<file path="src/rtl/bit_balance_encoder_if.sv">
// rtl/bit_balance_encoder_if.sv - byte-in / encoded-byte-out handshake bundle for the balance encoder
`timescale 1ns/1ps
interface bit_balance_encoder_if #(
  parameter int DISP_W = 5
);
  logic                     in_valid;
  logic                     in_ready;
  logic [7:0]               in_data;
  logic [3:0]               in_cnt;
  logic                     in_last;
  logic                     out_valid;
  logic                     out_ready;
  logic [7:0]               out_data;
  logic                     out_inv;
  logic                     out_last;
  logic signed [DISP_W-1:0] out_rd;
  logic                     err;

  // Upstream byte source plus downstream consumer, seen from outside the encoder
  modport master (
    output in_valid, in_data, in_cnt, in_last, out_ready,
    input  in_ready, out_valid, out_data, out_inv, out_last, out_rd, err
  );

  // The encoder itself
  modport slave (
    input  in_valid, in_data, in_cnt, in_last, out_ready,
    output in_ready, out_valid, out_data, out_inv, out_last, out_rd, err
  );
endinterface

</file>
<file path="src/rtl/bit_balance_encoder.sv">
// rtl/bit_balance_encoder.sv - conditional byte inverter keeping running disparity bounded
`timescale 1ns/1ps
module bit_balance_encoder #(
  parameter int DISP_W = 5
) (
  input logic                   clk,
  input logic                   rst,
  bit_balance_encoder_if.slave  bus
);

  logic                     valid_q, valid_d;
  logic [7:0]               data_q, data_d;
  logic                     inv_q, inv_d;
  logic                     last_q, last_d;
  logic signed [DISP_W-1:0] rd_out_q, rd_out_d;
  logic signed [DISP_W-1:0] rd_q, rd_d;
  logic                     err_q, err_d;

  logic                     in_ready;
  logic                     accept;
  logic                     legal;
  logic signed [7:0]        bd8;
  logic signed [DISP_W-1:0] bd;
  logic signed [DISP_W-1:0] ad;
  logic signed [DISP_W-1:0] rd_next;
  logic                     rd_pos, rd_neg, bd_pos, bd_neg;
  logic                     inv;

  // The 1-deep output slot frees up when empty or when it is being drained this cycle
  assign in_ready = !valid_q || bus.out_ready;
  assign accept   = bus.in_valid && in_ready;

  // Byte disparity and invert decision; an illegal count never inverts and never moves RD
  always_comb begin
    legal   = (bus.in_cnt <= 4'd8);
    bd8     = $signed({3'b000, bus.in_cnt, 1'b0}) - 8'sd8;
    bd      = DISP_W'(bd8);
    rd_neg  = rd_q[DISP_W-1];
    rd_pos  = !rd_q[DISP_W-1] && (rd_q != '0);
    bd_neg  = bd[DISP_W-1];
    bd_pos  = !bd[DISP_W-1] && (bd != '0);
    inv     = legal && ((rd_pos && bd_pos) || (rd_neg && bd_neg));
    ad      = inv ? -bd : bd;
    rd_next = legal ? (rd_q + ad) : rd_q;
  end

  // Next-state for the output slot, running disparity and sticky error
  always_comb begin
    valid_d  = valid_q;
    data_d   = data_q;
    inv_d    = inv_q;
    last_d   = last_q;
    rd_out_d = rd_out_q;
    rd_d     = rd_q;
    err_d    = err_q;
    if (accept) begin
      valid_d  = 1'b1;
      data_d   = inv ? ~bus.in_data : bus.in_data;
      inv_d    = inv;
      last_d   = bus.in_last;
      rd_out_d = (!legal && bus.in_last) ? '0 : rd_next;
      rd_d     = bus.in_last ? '0 : rd_next;
      err_d    = err_q || !legal;
    end else if (bus.out_ready) begin
      valid_d  = 1'b0;
    end
  end

  // State registers; reset drops any held output and rebalances RD
  always_ff @(posedge clk) begin
    if (rst) begin
      valid_q  <= 1'b0;
      data_q   <= 8'h00;
      inv_q    <= 1'b0;
      last_q   <= 1'b0;
      rd_out_q <= '0;
      rd_q     <= '0;
      err_q    <= 1'b0;
    end else begin
      valid_q  <= valid_d;
      data_q   <= data_d;
      inv_q    <= inv_d;
      last_q   <= last_d;
      rd_out_q <= rd_out_d;
      rd_q     <= rd_d;
      err_q    <= err_d;
    end
  end

  assign bus.in_ready  = in_ready;
  assign bus.out_valid = valid_q;
  assign bus.out_data  = data_q;
  assign bus.out_inv   = inv_q;
  assign bus.out_last  = last_q;
  assign bus.out_rd    = rd_out_q;
  assign bus.err       = err_q;

endmodule
</file>
<file path="src/flat_wrapper.sv">
// flat-port wrapper written by rule: the top's interface ports become plain ports
module bit_balance_encoder_flat 
#(
  parameter int DISP_W = 5
)
  (clk, rst, bus_in_valid, bus_in_data, bus_in_cnt, bus_in_last, bus_out_ready, bus_in_ready, bus_out_valid, bus_out_data, bus_out_inv, bus_out_last, bus_out_rd, bus_err);
  bit_balance_encoder_if #(.DISP_W(DISP_W)) bus_i ();
  input logic clk;
  input logic rst;
  input wire logic [$bits(bus_i.in_valid)-1:0] bus_in_valid;
  input wire logic [$bits(bus_i.in_data)-1:0] bus_in_data;
  input wire logic [$bits(bus_i.in_cnt)-1:0] bus_in_cnt;
  input wire logic [$bits(bus_i.in_last)-1:0] bus_in_last;
  input wire logic [$bits(bus_i.out_ready)-1:0] bus_out_ready;
  output wire logic [$bits(bus_i.in_ready)-1:0] bus_in_ready;
  output wire logic [$bits(bus_i.out_valid)-1:0] bus_out_valid;
  output wire logic [$bits(bus_i.out_data)-1:0] bus_out_data;
  output wire logic [$bits(bus_i.out_inv)-1:0] bus_out_inv;
  output wire logic [$bits(bus_i.out_last)-1:0] bus_out_last;
  output wire logic [$bits(bus_i.out_rd)-1:0] bus_out_rd;
  output wire logic [$bits(bus_i.err)-1:0] bus_err;
  assign bus_i.in_valid = bus_in_valid;
  assign bus_i.in_data = bus_in_data;
  assign bus_i.in_cnt = bus_in_cnt;
  assign bus_i.in_last = bus_in_last;
  assign bus_i.out_ready = bus_out_ready;
  assign bus_in_ready = bus_i.in_ready;
  assign bus_out_valid = bus_i.out_valid;
  assign bus_out_data = bus_i.out_data;
  assign bus_out_inv = bus_i.out_inv;
  assign bus_out_last = bus_i.out_last;
  assign bus_out_rd = bus_i.out_rd;
  assign bus_err = bus_i.err;
  bit_balance_encoder #(.DISP_W(DISP_W)) u_core (.clk(clk), .rst(rst), .bus(bus_i));
endmodule
</file>
<file path="config.mk">
export PLATFORM = ihp-sg13g2
export DESIGN_NAME = bit_balance_encoder_flat
export DESIGN_NICKNAME = d
export VERILOG_FILES = /design/src/rtl/bit_balance_encoder_if.sv /design/src/rtl/bit_balance_encoder.sv /design/src/flat_wrapper.sv
export SDC_FILE = /design/constraint.sdc
export NUM_CORES = 1
export LEC_CHECK = 0
export BUFFER_PORTS_ARGS = -buffer_cell sg13g2_buf_2
export CAP_MARGIN = 20
export CORE_MARGIN = 25
export CORE_UTILIZATION = 36
export DETAILED_ROUTE_END_ITERATION = 12
export PLACE_DENSITY = 0.65
export SLEW_MARGIN = 20
export SYNTH_ARGS = -nofsm -noshare
export SYNTH_HDL_FRONTEND = slang
export SYNTH_SLANG_ARGS = --single-unit
</file>
<file path="constraint.sdc">
create_clock -name clk -period 3.25 [get_ports clk]
set_input_delay 0.975 -clock clk [delete_from_list [all_inputs] [get_ports clk]]
set_output_delay 0.975 -clock clk [all_outputs]
set_load 0.05 [all_outputs]
</file>
Word-level counts from Yosys, hierarchy flattened --
Cells that the tools add are included. Widths: inputs -> output; s select.
Storage, ports and cells: bits in registers 22, bits of input ports 17, output and inout bits 18, word-level logic and storage cells 36
Operators by class: $add $sub $neg 3, $lt $le $gt $ge 1, multiplexer cells 7, bitwise gates (word level) 1, reductions and logical operators 17
Operators with widths (number):
- $mux 5 | 4
- $reduce_bool 5->1 | 2
- $mux 8 | 1
- $not 8->8 | 1
- $logic_and 1x1->1 | 7
- $add 5x5->5 | 1
- $neg 5->5 | 1
- $sub 5x4->5 const B | 1
- $le 4x4->1 const B | 1
- $logic_not 1->1 | 4
- $logic_or 1x1->1 | 3
- $mux 1 | 2
- $reduce_bool 2->1 | 1

Logic depth before layout (Yosys ltp) --
Gate-level depths: netlist (run 1).
depth in word-level cells 10, gate-level depth with buffers 9, depth with buffers taken out 7

Worst setup path after synthesis (run 1) --
Ideal clock, no wire load.
path kind input-to-output, start point input bus_out_ready, end point output bus_in_ready, arrival 1.269 ns, data required time 2.275 ns, path slack 1.006 ns, stages 1, path buffers 0, path through nand2b_1
On the way: longest elaborated chain between the ends 1
RTL lines:
- start: declaration | RTL line flat_wrapper.sv:14 | input wire logic [$bits(bus_i.out_ready)-1:0] bus_out_ready;
- $logic_or 1x1->1 | RTL line bit_balance_encoder.sv:30 | assign in_ready = !valid_q || bus.out_ready;
- end: declaration | RTL line flat_wrapper.sv:15 | output wire logic [$bits(bus_i.in_ready)-1:0] bus_in_ready;
Every way passes these cells.

Worst setup path after layout (run 1) --
Same ends and word-level chain as after synthesis.

==> impl_results.md, run 1 <==
- Port bufs: 33
- Max-fanout violation count: 0
- Worst r2r src: u_core.rd_q[4]
- Dpl cells: around 220
- Critical Path Max Stage Delay: 0.16 ns
- DRC violations left: 0
- Avg Vias per Cell: 5.19
- Final setup vio count: 0
- Synth Instances: 165
- Sequential element share of the synthesized area: 41.5%
- Initial drt markers: 61
- Comb pwr share: 17.3%
- First-pass GRT wire length: 7320 um
- Hold Path Class: flip-flop to flip-flop
- Crit path max fanout: 4
- Total Power: 562 uW
- Cell mode on critical path: buf_2
- Synthesis-stage register bit count: 20
- Initial Utilization: 37.1%
- Overall global routing resource usage: 3.74%
- ANT nets after route: 0
- Clock network power share: roughly a fifth
- I/O pins: 35
- DIE AREA: 0.0171 sq mm
- Hold Fails Final Rpt: 0
- Top FF cell, synth: dfrbpq_1
- YS warnings: 1
- Outcome: complete, no violations
- CTS Buf Count: 5
- Row cnt: 21
- Largest net degree at the start of global routing: 9
- Wirelength, routed: 4390 um
- Post-CTS Setup Repair Bufs: 0
- Leakage: 230 nW
- Post-layout min period: about 2.3 ns
- Worst Path Required: between 2 and 2.5 ns
- Tcrit/Tclk final: between 70% and 80%
- Switching part of the total: 21.4%
- Clock latency on the worst-skew pair: 0.18 ns
- Worst-path clk slew: 0.04 ns
- Mapped Avg Cell Area: 14.3 sq um
- Crit start category: input pin
- CP Cell Sequence: buf_2 > nand2b_1 > buf_2
- Share of cells above drive strength 1: 18.2%
- Post-CTS Resized: 0
- Die H: 131 um
- Final WS setup: 0.968 ns
- WL/cell: 20.0 um
- RSZ-0062 raised after global routing: no
- CTS tree: done
- Crit path launch: bus_out_ready
- Fin Clk Skew: 0.00114 ns
- Critical path type: input pin to output pin
- Antenna diodes: 0
- DIE WIDTH: roughly 130 um
- Final core utilization: 44.1%
- CP Data Arrival Time: between 1 and 1.5 ns
- Vias in the first global route: 1,242
- P_sw: 120 uW
- CTS H-tree depth: 2
- Power density over the cells: roughly 200 mW/mm^2
- Area delta synth->final: 19.0%
- DP Worst Slack: 0.959 ns
- Pint: 441 uW
- Number of nets in the layout: approximately 240
- Clock sink total: 20
- Netlist Area Pre-Place: 0.00236 sq mm
- Routability cong.: 0.495
- Tap Count: 0
- Sequential cell area: around 980 sq um
- Post-synth cell types: 26
- Initial antenna violation count: 0
- Slowest-stage cell, CP: buf_2
- Core Box Area: 0.00636 sq mm
- Global route overflow: 0
- Seq pwr share: 63.6%
- Iteration count of the initial detailed-routing pass: 4
- Max-slew violations: 0
- DP Wirelength: around 3600 um
- Area of the multi-input gates: 0.00120 sq mm
- Final setup TNS: 0 ns
- CP endpoint kind: output pin
- Non-Filler Instances: 220
- Max VDD drop: 2.00 mV
- Fillers: 420
- Slew @ Worst Pin: 0.206 ns
- Hold path start: u_core.bus.out_rd[3]
- Max Fclk: 0.438 GHz
- Root Driver: buf_4
- Max Root-Sink Buffers: 2
- Max-slew headroom: 91.8%
- # hold bufs at CTS: 0
- Max Cap Viol: 0
- DR vias: 1,141
[stage by stage]
| step | hold slack, ns | cell area [sq um] |
|---|---|---|
| after detailed placement | 0.276 | 2730 |
| after floorplan | 0.331 | 2500 |
| after global placement | 0.275 | 2730 |
| after global routing | 0.309 | 2810 |
| final | 0.282 | 2810 |
| after CTS | 0.290 | 2810 |
[per-layer routing]
layer	vias to the layer above	global-route usage (%)	wire (um)
Metal2	483	9.50	2490
Metal1	656	-	-
Metal5	-	0	0
Metal3	2	5.86	1900
Metal4	0	0	3
[critical path: cells and delay by family]
kind / cells / cell delay (ns)
simple gates: 1 / 0.11
buf+inv: 2 / 0.21
[registers in the layout (all words and copies together) (netlist names)]
name and cells:
u_core.bus.err 1, u_core.bus.out_data 8, u_core.bus.out_inv 1, u_core.bus.out_last 1, u_core.bus.out_rd 4, u_core.bus.out_valid 1, u_core.rd_q 4
[logic make-up (layout without fill, tap and decap cells)]
logic type / Yosys count / after routing / share of synthesized area [%]
and+or+nand+nor: 74 / 74 / 26.8
buffers and inverters: 18 / 54 / 7.00
other: 2 / 21 / 0.615
DFF: 20 / 20 / 41.5
xor gates and xnor gates: 14 / 14 / 8.62
muxes: 2 / 2 / 1.54
AOI/OAI and AO/OA: 35 / 35 / 13.8
[cells in the mapped netlist, types with 3 or more instances]
library cell,n,area (sq um)
nand2_1,26,189
dfrbpq_1,20,980
a21oi_1,18,163
nor2_1,14,102
o21ai_1,15,136
inv_1,7,38.1
nand2b_1,4,36.3
and2_1,3,27.2
nand3_1,9,81.6
xnor2_1,3,43.5
buf_1,7,50.8
nor3_1,9,81.6
xor2_1,11,160
[layout by cell type, fill, tap and decap left out, drive strengths merged]
cell	count
nand2	26
or2	1
nand2b	5
buf	47
tiehi	20
a21oi	18
and2	3
nor2	14
mux2	2
a21o	1
nand3	9
inv	7
or4	2
xor2	11
xnor2	3
nor4	2
nand3b	2
o21ai	15
nor3	10
dfrbpq	20
tielo	1
a221oi	1
[path summary, 6_finish.rpt]
check,slack [ns],cells past startpoint,endpoint
max,0.97,3,bus_in_ready
min,0.28,2,u_core.bus.out_rd[3]
max reg2reg,1.89,7,u_core.bus.out_rd[3]
min reg2reg,0.28,2,u_core.bus.out_rd[3]
[area by class of cell]
| type | count | share of cell area [%] |
|---|---|---|
| inverter | 7 | 1.36 |
| sequential | 20 | 34.9 |
| timing repair buffer | 42 | 13.0 |
| tie | 21 | 5.43 |
| clock buffer | 5 | 2.59 |
| multi-input combinational | 125 | 42.7 |
[power groups by stage]
| stage | Sequential (mW) | Clock, mW | Combinational, mW |
|---|---|---|---|
| after global placement | 0.361 | 0 | 0.0979 |
| final | 0.357 | 0.107 | 0.0973 |
| after detailed placement | 0.361 | 0 | 0.0983 |
| after floorplan | 0.381 | 0 | 0.0520 |
| after global routing | 0.359 | 0.120 | 0.108 |
| after CTS | 0.357 | 0.112 | 0.0986 |
Power figures use the tool's default switching activity.
==> inputs of run 2 (changes only) <==
ABC_AREA = 1   (was not set)
PLACE_DENSITY = 0.66   (was 0.65)
clock period = 2.25 ns   (was 3.25 ns; I/O delays follow)
==> run 2 against run 1 <==
Utilization rose by 3.9 points. Sequential power rose by 43%. Die area fell by 6.1%. Clock-buffer cell count did not move. Clock skew rose by 0.0018 ns. Area after synthesis fell by 9.8%. Via count fell by 6.7%. Critical endpoint is now u_core.rd_q[3]. Highest routed layer unchanged.
==> impl_results.md, run 2 <==
- Post-CTS Resized: 0
- First-pass GRT wire length: 6840 um
- DIE AREA: 0.0161 sq mm
- R2R cell count: 12
- Top cell type's share of synthesized area: 46.0%
- Most frequent cells in the layout: 46 x nand2_1, 33 x buf_2, 21 x a21oi_1
- Post-synthesis compound-gate area fraction: between 10% and 20%
- DRC violations left: 0
- YS warnings: 1
- Max Cap Viol: 0
- DP Wirelength: 3630 um
- Reg2Reg Setup Slack: between 0.8 and 0.9 ns
- Cell Area, Placed: 0.00256 sq mm
- Outcome: complete, no violations
- Final Cell Area: 0.00263 sq mm
- Hold Path Class: flip-flop to flip-flop
- Avg Vias per Cell: roughly 5.0
- Mapped Avg Cell Area: 13.7 sq um
- FF-to-FF End: u_core.rd_q[3]
- DP Worst Slack: between 0.3 and 0.4 ns
- Top-count cell post-synth: nand2_1
- Final setup TNS: 0 ns
- CTS H-tree depth: 2
- WL/cell: 20.6 um
- Cells on Worst Hold Path: 2
- Port bufs: 33
- Max-fanout violation count: 0
- Final WS setup: a little over 0.5 ns
- Dpl cells: 206
- Root Driver: buf_4
- CP endpoint kind: flip-flop
- Post-synth cell types: 23
- P_sw: around 170 uW
- Synth Instances: 155
- Clock sink total: 20
- Iteration count of the initial detailed-routing pass: 4
- RSZ-0062 raised after global routing: no
- Tap Count: 0
- CTS tree: done
- Crit path max fanout: 5
- Hold Fails Final Rpt: 0
- Initial Utilization: 38.8%
- Global route overflow: 0
- # hold bufs at CTS: 0
- Netlist Area Pre-Place: 0.00213 sq mm
- Worst r2r src: u_core.rd_q[4]
- Fin Clk Skew: between 0.002 and 0.003 ns
- ANT nets after route: 0
- Crit start category: input pin
- Core Box Area: 0.00548 sq mm
- CP Data Arrival Time: 1.80 ns
- Wirelength, routed: 4350 um
- Worst-path clk slew: roughly 0.040 ns
- Clock latency on the worst-skew pair: ~0.19 ns
- Mux share of post-synthesis cell area: 0%
- Max Fclk: just under 0.6 GHz
- DIE WIDTH: 127 um
- CTS Buf Count: 5
- Max-slew headroom: 90.0%
- Final core utilization: a little under half
- Commonest non-fill, non-tap cell in the layout: nand2_1
- Number of nets in the layout: 230
- Antenna diodes: 0
- Max VDD drop: 3.93 mV
- Fillers: roughly 350
- Post-layout min period: 1.73 ns
- Overall global routing resource usage: 3.89%
- Hold path start: u_core.bus.err
- Row cnt: 19
- Routability cong.: 0.489
- Area delta synth->final: 23.5%
- Synthesis-stage register bit count: 20
- Critical path type: input pin to flip-flop
- Area fraction in and, or, nand and nor cells after synthesis: between 20% and 30%
- Largest family of logic cells by synthesized area: simple AND/OR/NAND/NOR gates
- Most instantiated cells after synthesis: 46 x nand2_1, 21 x a21oi_1, 20 x dfrbpq_1
- DR vias: about 1,100
- XOR/XNOR Fraction of Synth Area: 7.50%
- Slowest-stage cell, CP: o21ai_1
- Crit path launch: bus_in_cnt[2]
- Switching part of the total: 21.4%
- Synth area leaders: dfrbpq_1 46%, nand2_1 16%, a21oi_1 9.0%
- Top FF cell, synth: dfrbpq_1
- Largest net degree at the start of global routing: 9
- Sequential element share of the synthesized area: a little under half
- Leakage: 186 nW
- Cell mode on critical path: nand2_1
- Final setup vio count: 0
- Vias in the first global route: 1,137
- Synth area leader: dfrbpq_1
- Seq pwr share: 63.9%
- Initial antenna violation count: 0
- Clock network power share: about 20%
- Share of cells above drive strength 1: 21.8%
- Slew @ Worst Pin: approximately 0.25 ns
- Pint: 629 uW
- Die H: approximately 130 um
- CP Cell Sequence: buf_2 > nand2_1 > nand3_1 > o21ai_1 > nand2_2 > o21ai_1 > nand2_1 > nand2_1 > nand2_1 > xnor2_1 > nand2_1 > nand3_1 > a21oi_1
- Max-slew violations: 0
- I/O pins: 35
- Initial drt markers: 49
- Max Root-Sink Buffers: 2
- Tcrit/Tclk final: 77.0%
- Comb pwr share: ~16%
- Power density over the cells: 305 mW/mm^2
- Non-Filler Instances: between 200 and 250
- Critical Path Max Stage Delay: 0.14 ns
- Max reg flops: 8
- Hold-critical path endpoint: u_core.bus.err
- Worst Path Required: roughly 2.3 ns
- Post-CTS Setup Repair Bufs: 0
==> run 2: metrics by stage <==
stage,power (mW),hold WS (ns)
after floorplan,0.607,0.294
after global placement,0.646,0.284
after detailed placement,0.647,0.283
after CTS,0.805,0.294
after global routing,0.834,0.312
final,0.801,0.292
==> run 2: kinds of logic (layout without fill, tap and decap cells) <==
family | after synthesis | count (layout)
buffers and inverters | 21 | 58
AND/OR/NAND/NOR | 75 | 75
other | 2 | 21
flip-flops | 20 | 20
AO/OA/AOI/OAI | 26 | 26
XOR/XNOR | 11 | 11
==> run 2: per-layer routing <==
layer	track usage, %	routed length, um	vias to the layer above	share of wire [%]
Metal1	-	-	597	-
Metal2	10.1	2500	453	57
Metal3	5.84	1770	15	41
Metal4	0.116	78	0	1.8
Metal5	0	0	-	0
==> run 2: area by class of cell <==
| class | count | area [sq um] | share of cell area (%) |
|---|---|---|---|
| sequential | 20 | 980 | 37.3 |
| tie | 21 | 152 | 5.80 |
| inverter | 14 | 85.3 | 3.24 |
| clock buffer | 5 | 72.6 | 2.76 |
| timing repair buffer | 39 | 343 | 13.0 |
| multi-input combinational | 112 | 996 | 37.9 |
==> run 2: critical path, delay by kind of cell <==
family,cells,cell delay (ns)
simple gates,8,0.59
compound gates,3,0.35
xor+xnor,1,0.10
buf+inv,1,0.09
==> run 2: worst max path at each step <==
stage / endpoint / slack, ns / depth (start not counted)
after detailed placement: u_core.rd_q[4] / 0.32 / 13
after CTS: u_core.rd_q[4] / 0.52 / 13
after global placement: u_core.bus.out_rd[3] / 0.30 / 13
final: u_core.rd_q[3] / 0.52 / 13
after global routing: u_core.rd_q[4] / 0.33 / 13
after floorplan: u_core.rd_q[3] / 0.58 / 13
==> run 2: power groups by stage <==
stage	Combinational [mW]	Clock (mW)	Sequential (mW)
after floorplan	0.0628	0	0.544
after global placement	0.129	0	0.517
after detailed placement	0.130	0	0.517
after CTS	0.130	0.163	0.512
after global routing	0.142	0.179	0.513
final	0.129	0.160	0.511
==> inputs of run 3 (changes only) <==
ABC_AREA = 0   (was 1)
PLACE_DENSITY = 0.68   (was 0.66)
clock period = 1.58 ns   (was 2.25 ns; I/O delays follow)
==> run 3 against run 2 <==
Final cell count up 10%. Power is 46% higher. Via count rose by 14%. Largest cell class unchanged. Highest routed layer unchanged. Critical endpoint is now u_core.bus.out_rd[3]. Sequential cell count stayed put. Design area rose by 11%.
==> impl_results.md, run 3 (same netlist as run 1, synthesis figures left out) <==
- Avg Vias per Cell: 5.19
- Port bufs: 33
- ANT nets after route: 0
- Hold Path Class: flip-flop to flip-flop
- Leakage: 222 nW
- Post-layout min period: 1.41 ns
- CTS Buf Count: 5
- DRC violations left: 0
- DIE WIDTH: 131 um
- Comb pwr share: 18.0%
- Largest net degree at the start of global routing: 9
- Total Power: 1.17 mW
- Core Box Area: 0.00636 sq mm
- RSZ-0062 raised after global routing: no
- Final setup vio count: 0
- Max-slew headroom: 90.9%
- CP Data Arrival Time: around 1.5 ns
- Post-CTS Resized: 0
- Row cnt: 21
- Worst-path clk slew: 0.04 ns
- # hold bufs at CTS: 0
- Wirelength, routed: 4580 um
- Pint: slightly above 900 uW
- Routability cong.: about 0.48
- Clock network power share: 19.2%
- CTS tree: done
- Non-Filler Instances: 233
- DIE AREA: around 0.017 sq mm
- Worst Path Required: 1.64 ns
- Power density over the cells: around 400 mW/mm^2
- Overall global routing resource usage: 3.64%
- Max VDD drop: 2.96 mV
- Switching part of the total: 21.9%
- P_sw: 257 uW
- Most frequent cells in the layout: 35 x buf_2, 26 x nand2_1, 20 x dfrbpq_1, 20 x tiehi, 19 x buf_1
- Antenna diodes: 0
- Initial Utilization: 37.1%
- Max reg flops: 8
- WL/cell: 19.7 um
- Slew @ Worst Pin: roughly 0.23 ns
- Critical path type: input pin to flip-flop
- Die H: 131 um
- Area delta synth->final: 23.8%
- First-pass GRT wire length: 7230 um
- Crit path max fanout: 4
- Max Root-Sink Buffers: 2
- Max Cap Viol: 0
- Clock sink total: 20
- Initial antenna violation count: 0
- I/O pins: 35
- DR vias: 1,209
- Root Driver: buf_4
- Iteration count of the initial detailed-routing pass: 4
- CP endpoint kind: flip-flop
- Vias in the first global route: around 1,200
- Max Fclk: 0.711 GHz
- DP Wirelength: 3750 um
- Max-fanout violation count: 0
- Initial drt markers: 47
- Outcome: complete, no violations
- Number of nets in the layout: approximately 250
- Crit start category: input pin
- Share of cells above drive strength 1: 18.5%
- CTS H-tree depth: 2
- Max-slew violations: 0
- Dpl cells: 228
- Commonest non-fill, non-tap cell in the layout: buf_2
- Global route overflow: 0
- Tap Count: 0
- Hold Fails Final Rpt: 0
- Seq pwr share: 62.7%
- Clock latency on the worst-skew pair: ~0.19 ns
- Fin Clk Skew: between 0.003 and 0.004 ns
- Tcrit/Tclk final: 89.0%
- Post-CTS Setup Repair Bufs: 0
## run 3: final cells by class
cell class | instances | area [sq um]
fillers | 416 | 3440
clock buffers | 5 | 72.6
multi-input cells | 125 | 1200
inverters | 7 | 38.1
repair buffers | 55 | 479
tie cells | 21 | 152
flip-flops and latches | 20 | 980
## run 3: layer usage
metal   vias to the layer above  wire length, um  global-route usage (%)
Metal5                        -                0                       0
Metal3                       15             1930                    5.57
Metal2                      509             2600                    9.45
Metal4                        0               51                       0
Metal1                      685                -                       -
## run 3: critical path: stages
cell	delay (ns)
buf_2	0.07
xor2_1	0.13
nand2b_1	0.07
a221oi_1	0.21
a21o_1	0.16
nand3_1	0.13
xor2_1	0.13
o21ai_1	0.08
## run 3: path summary, 6_finish.rpt
kind,to,cells past startpoint,start,slack (ns)
hold / removal,u_core.bus.out_rd[2],2,u_core.bus.out_rd[2],0.29
hold reg to reg,u_core.bus.out_rd[2],2,u_core.bus.out_rd[2],0.29
setup / recovery,u_core.bus.out_rd[3],8,bus_in_cnt[2],0.17
setup reg to reg,u_core.bus.out_rd[3],7,u_core.rd_q[4],0.23
## run 3: stage by stage
stage / instance area, sq um / hold WS [ns] / util, % / TNS (ns) / worst slack (ns)
2_1_floorplan: 2500 / 0.331 / - / 0 / 0.0488
3_3_place_gp: 2850 / 0.277 / 44.8 / 0 / 0.0106
3_5_place_dp: 2850 / 0.275 / 44.8 / -0.00880 / -0.00880
4_1_cts: 2920 / 0.291 / 45.9 / 0 / 0.185
5_1_grt: 2920 / 0.306 / 45.9 / 0 / 0.0683
6_report: 2920 / 0.286 / 45.9 / 0 / 0.174
## run 3: power groups by stage
stage          Combinational [mW]  Clock [mW]  Sequential, mW
6_report                    0.211       0.225           0.735
5_1_grt                     0.232       0.252           0.738
4_1_cts                     0.212       0.234           0.736
3_5_place_dp                0.211           0           0.744
3_3_place_gp                0.210           0           0.743
2_1_floorplan               0.107           0           0.784
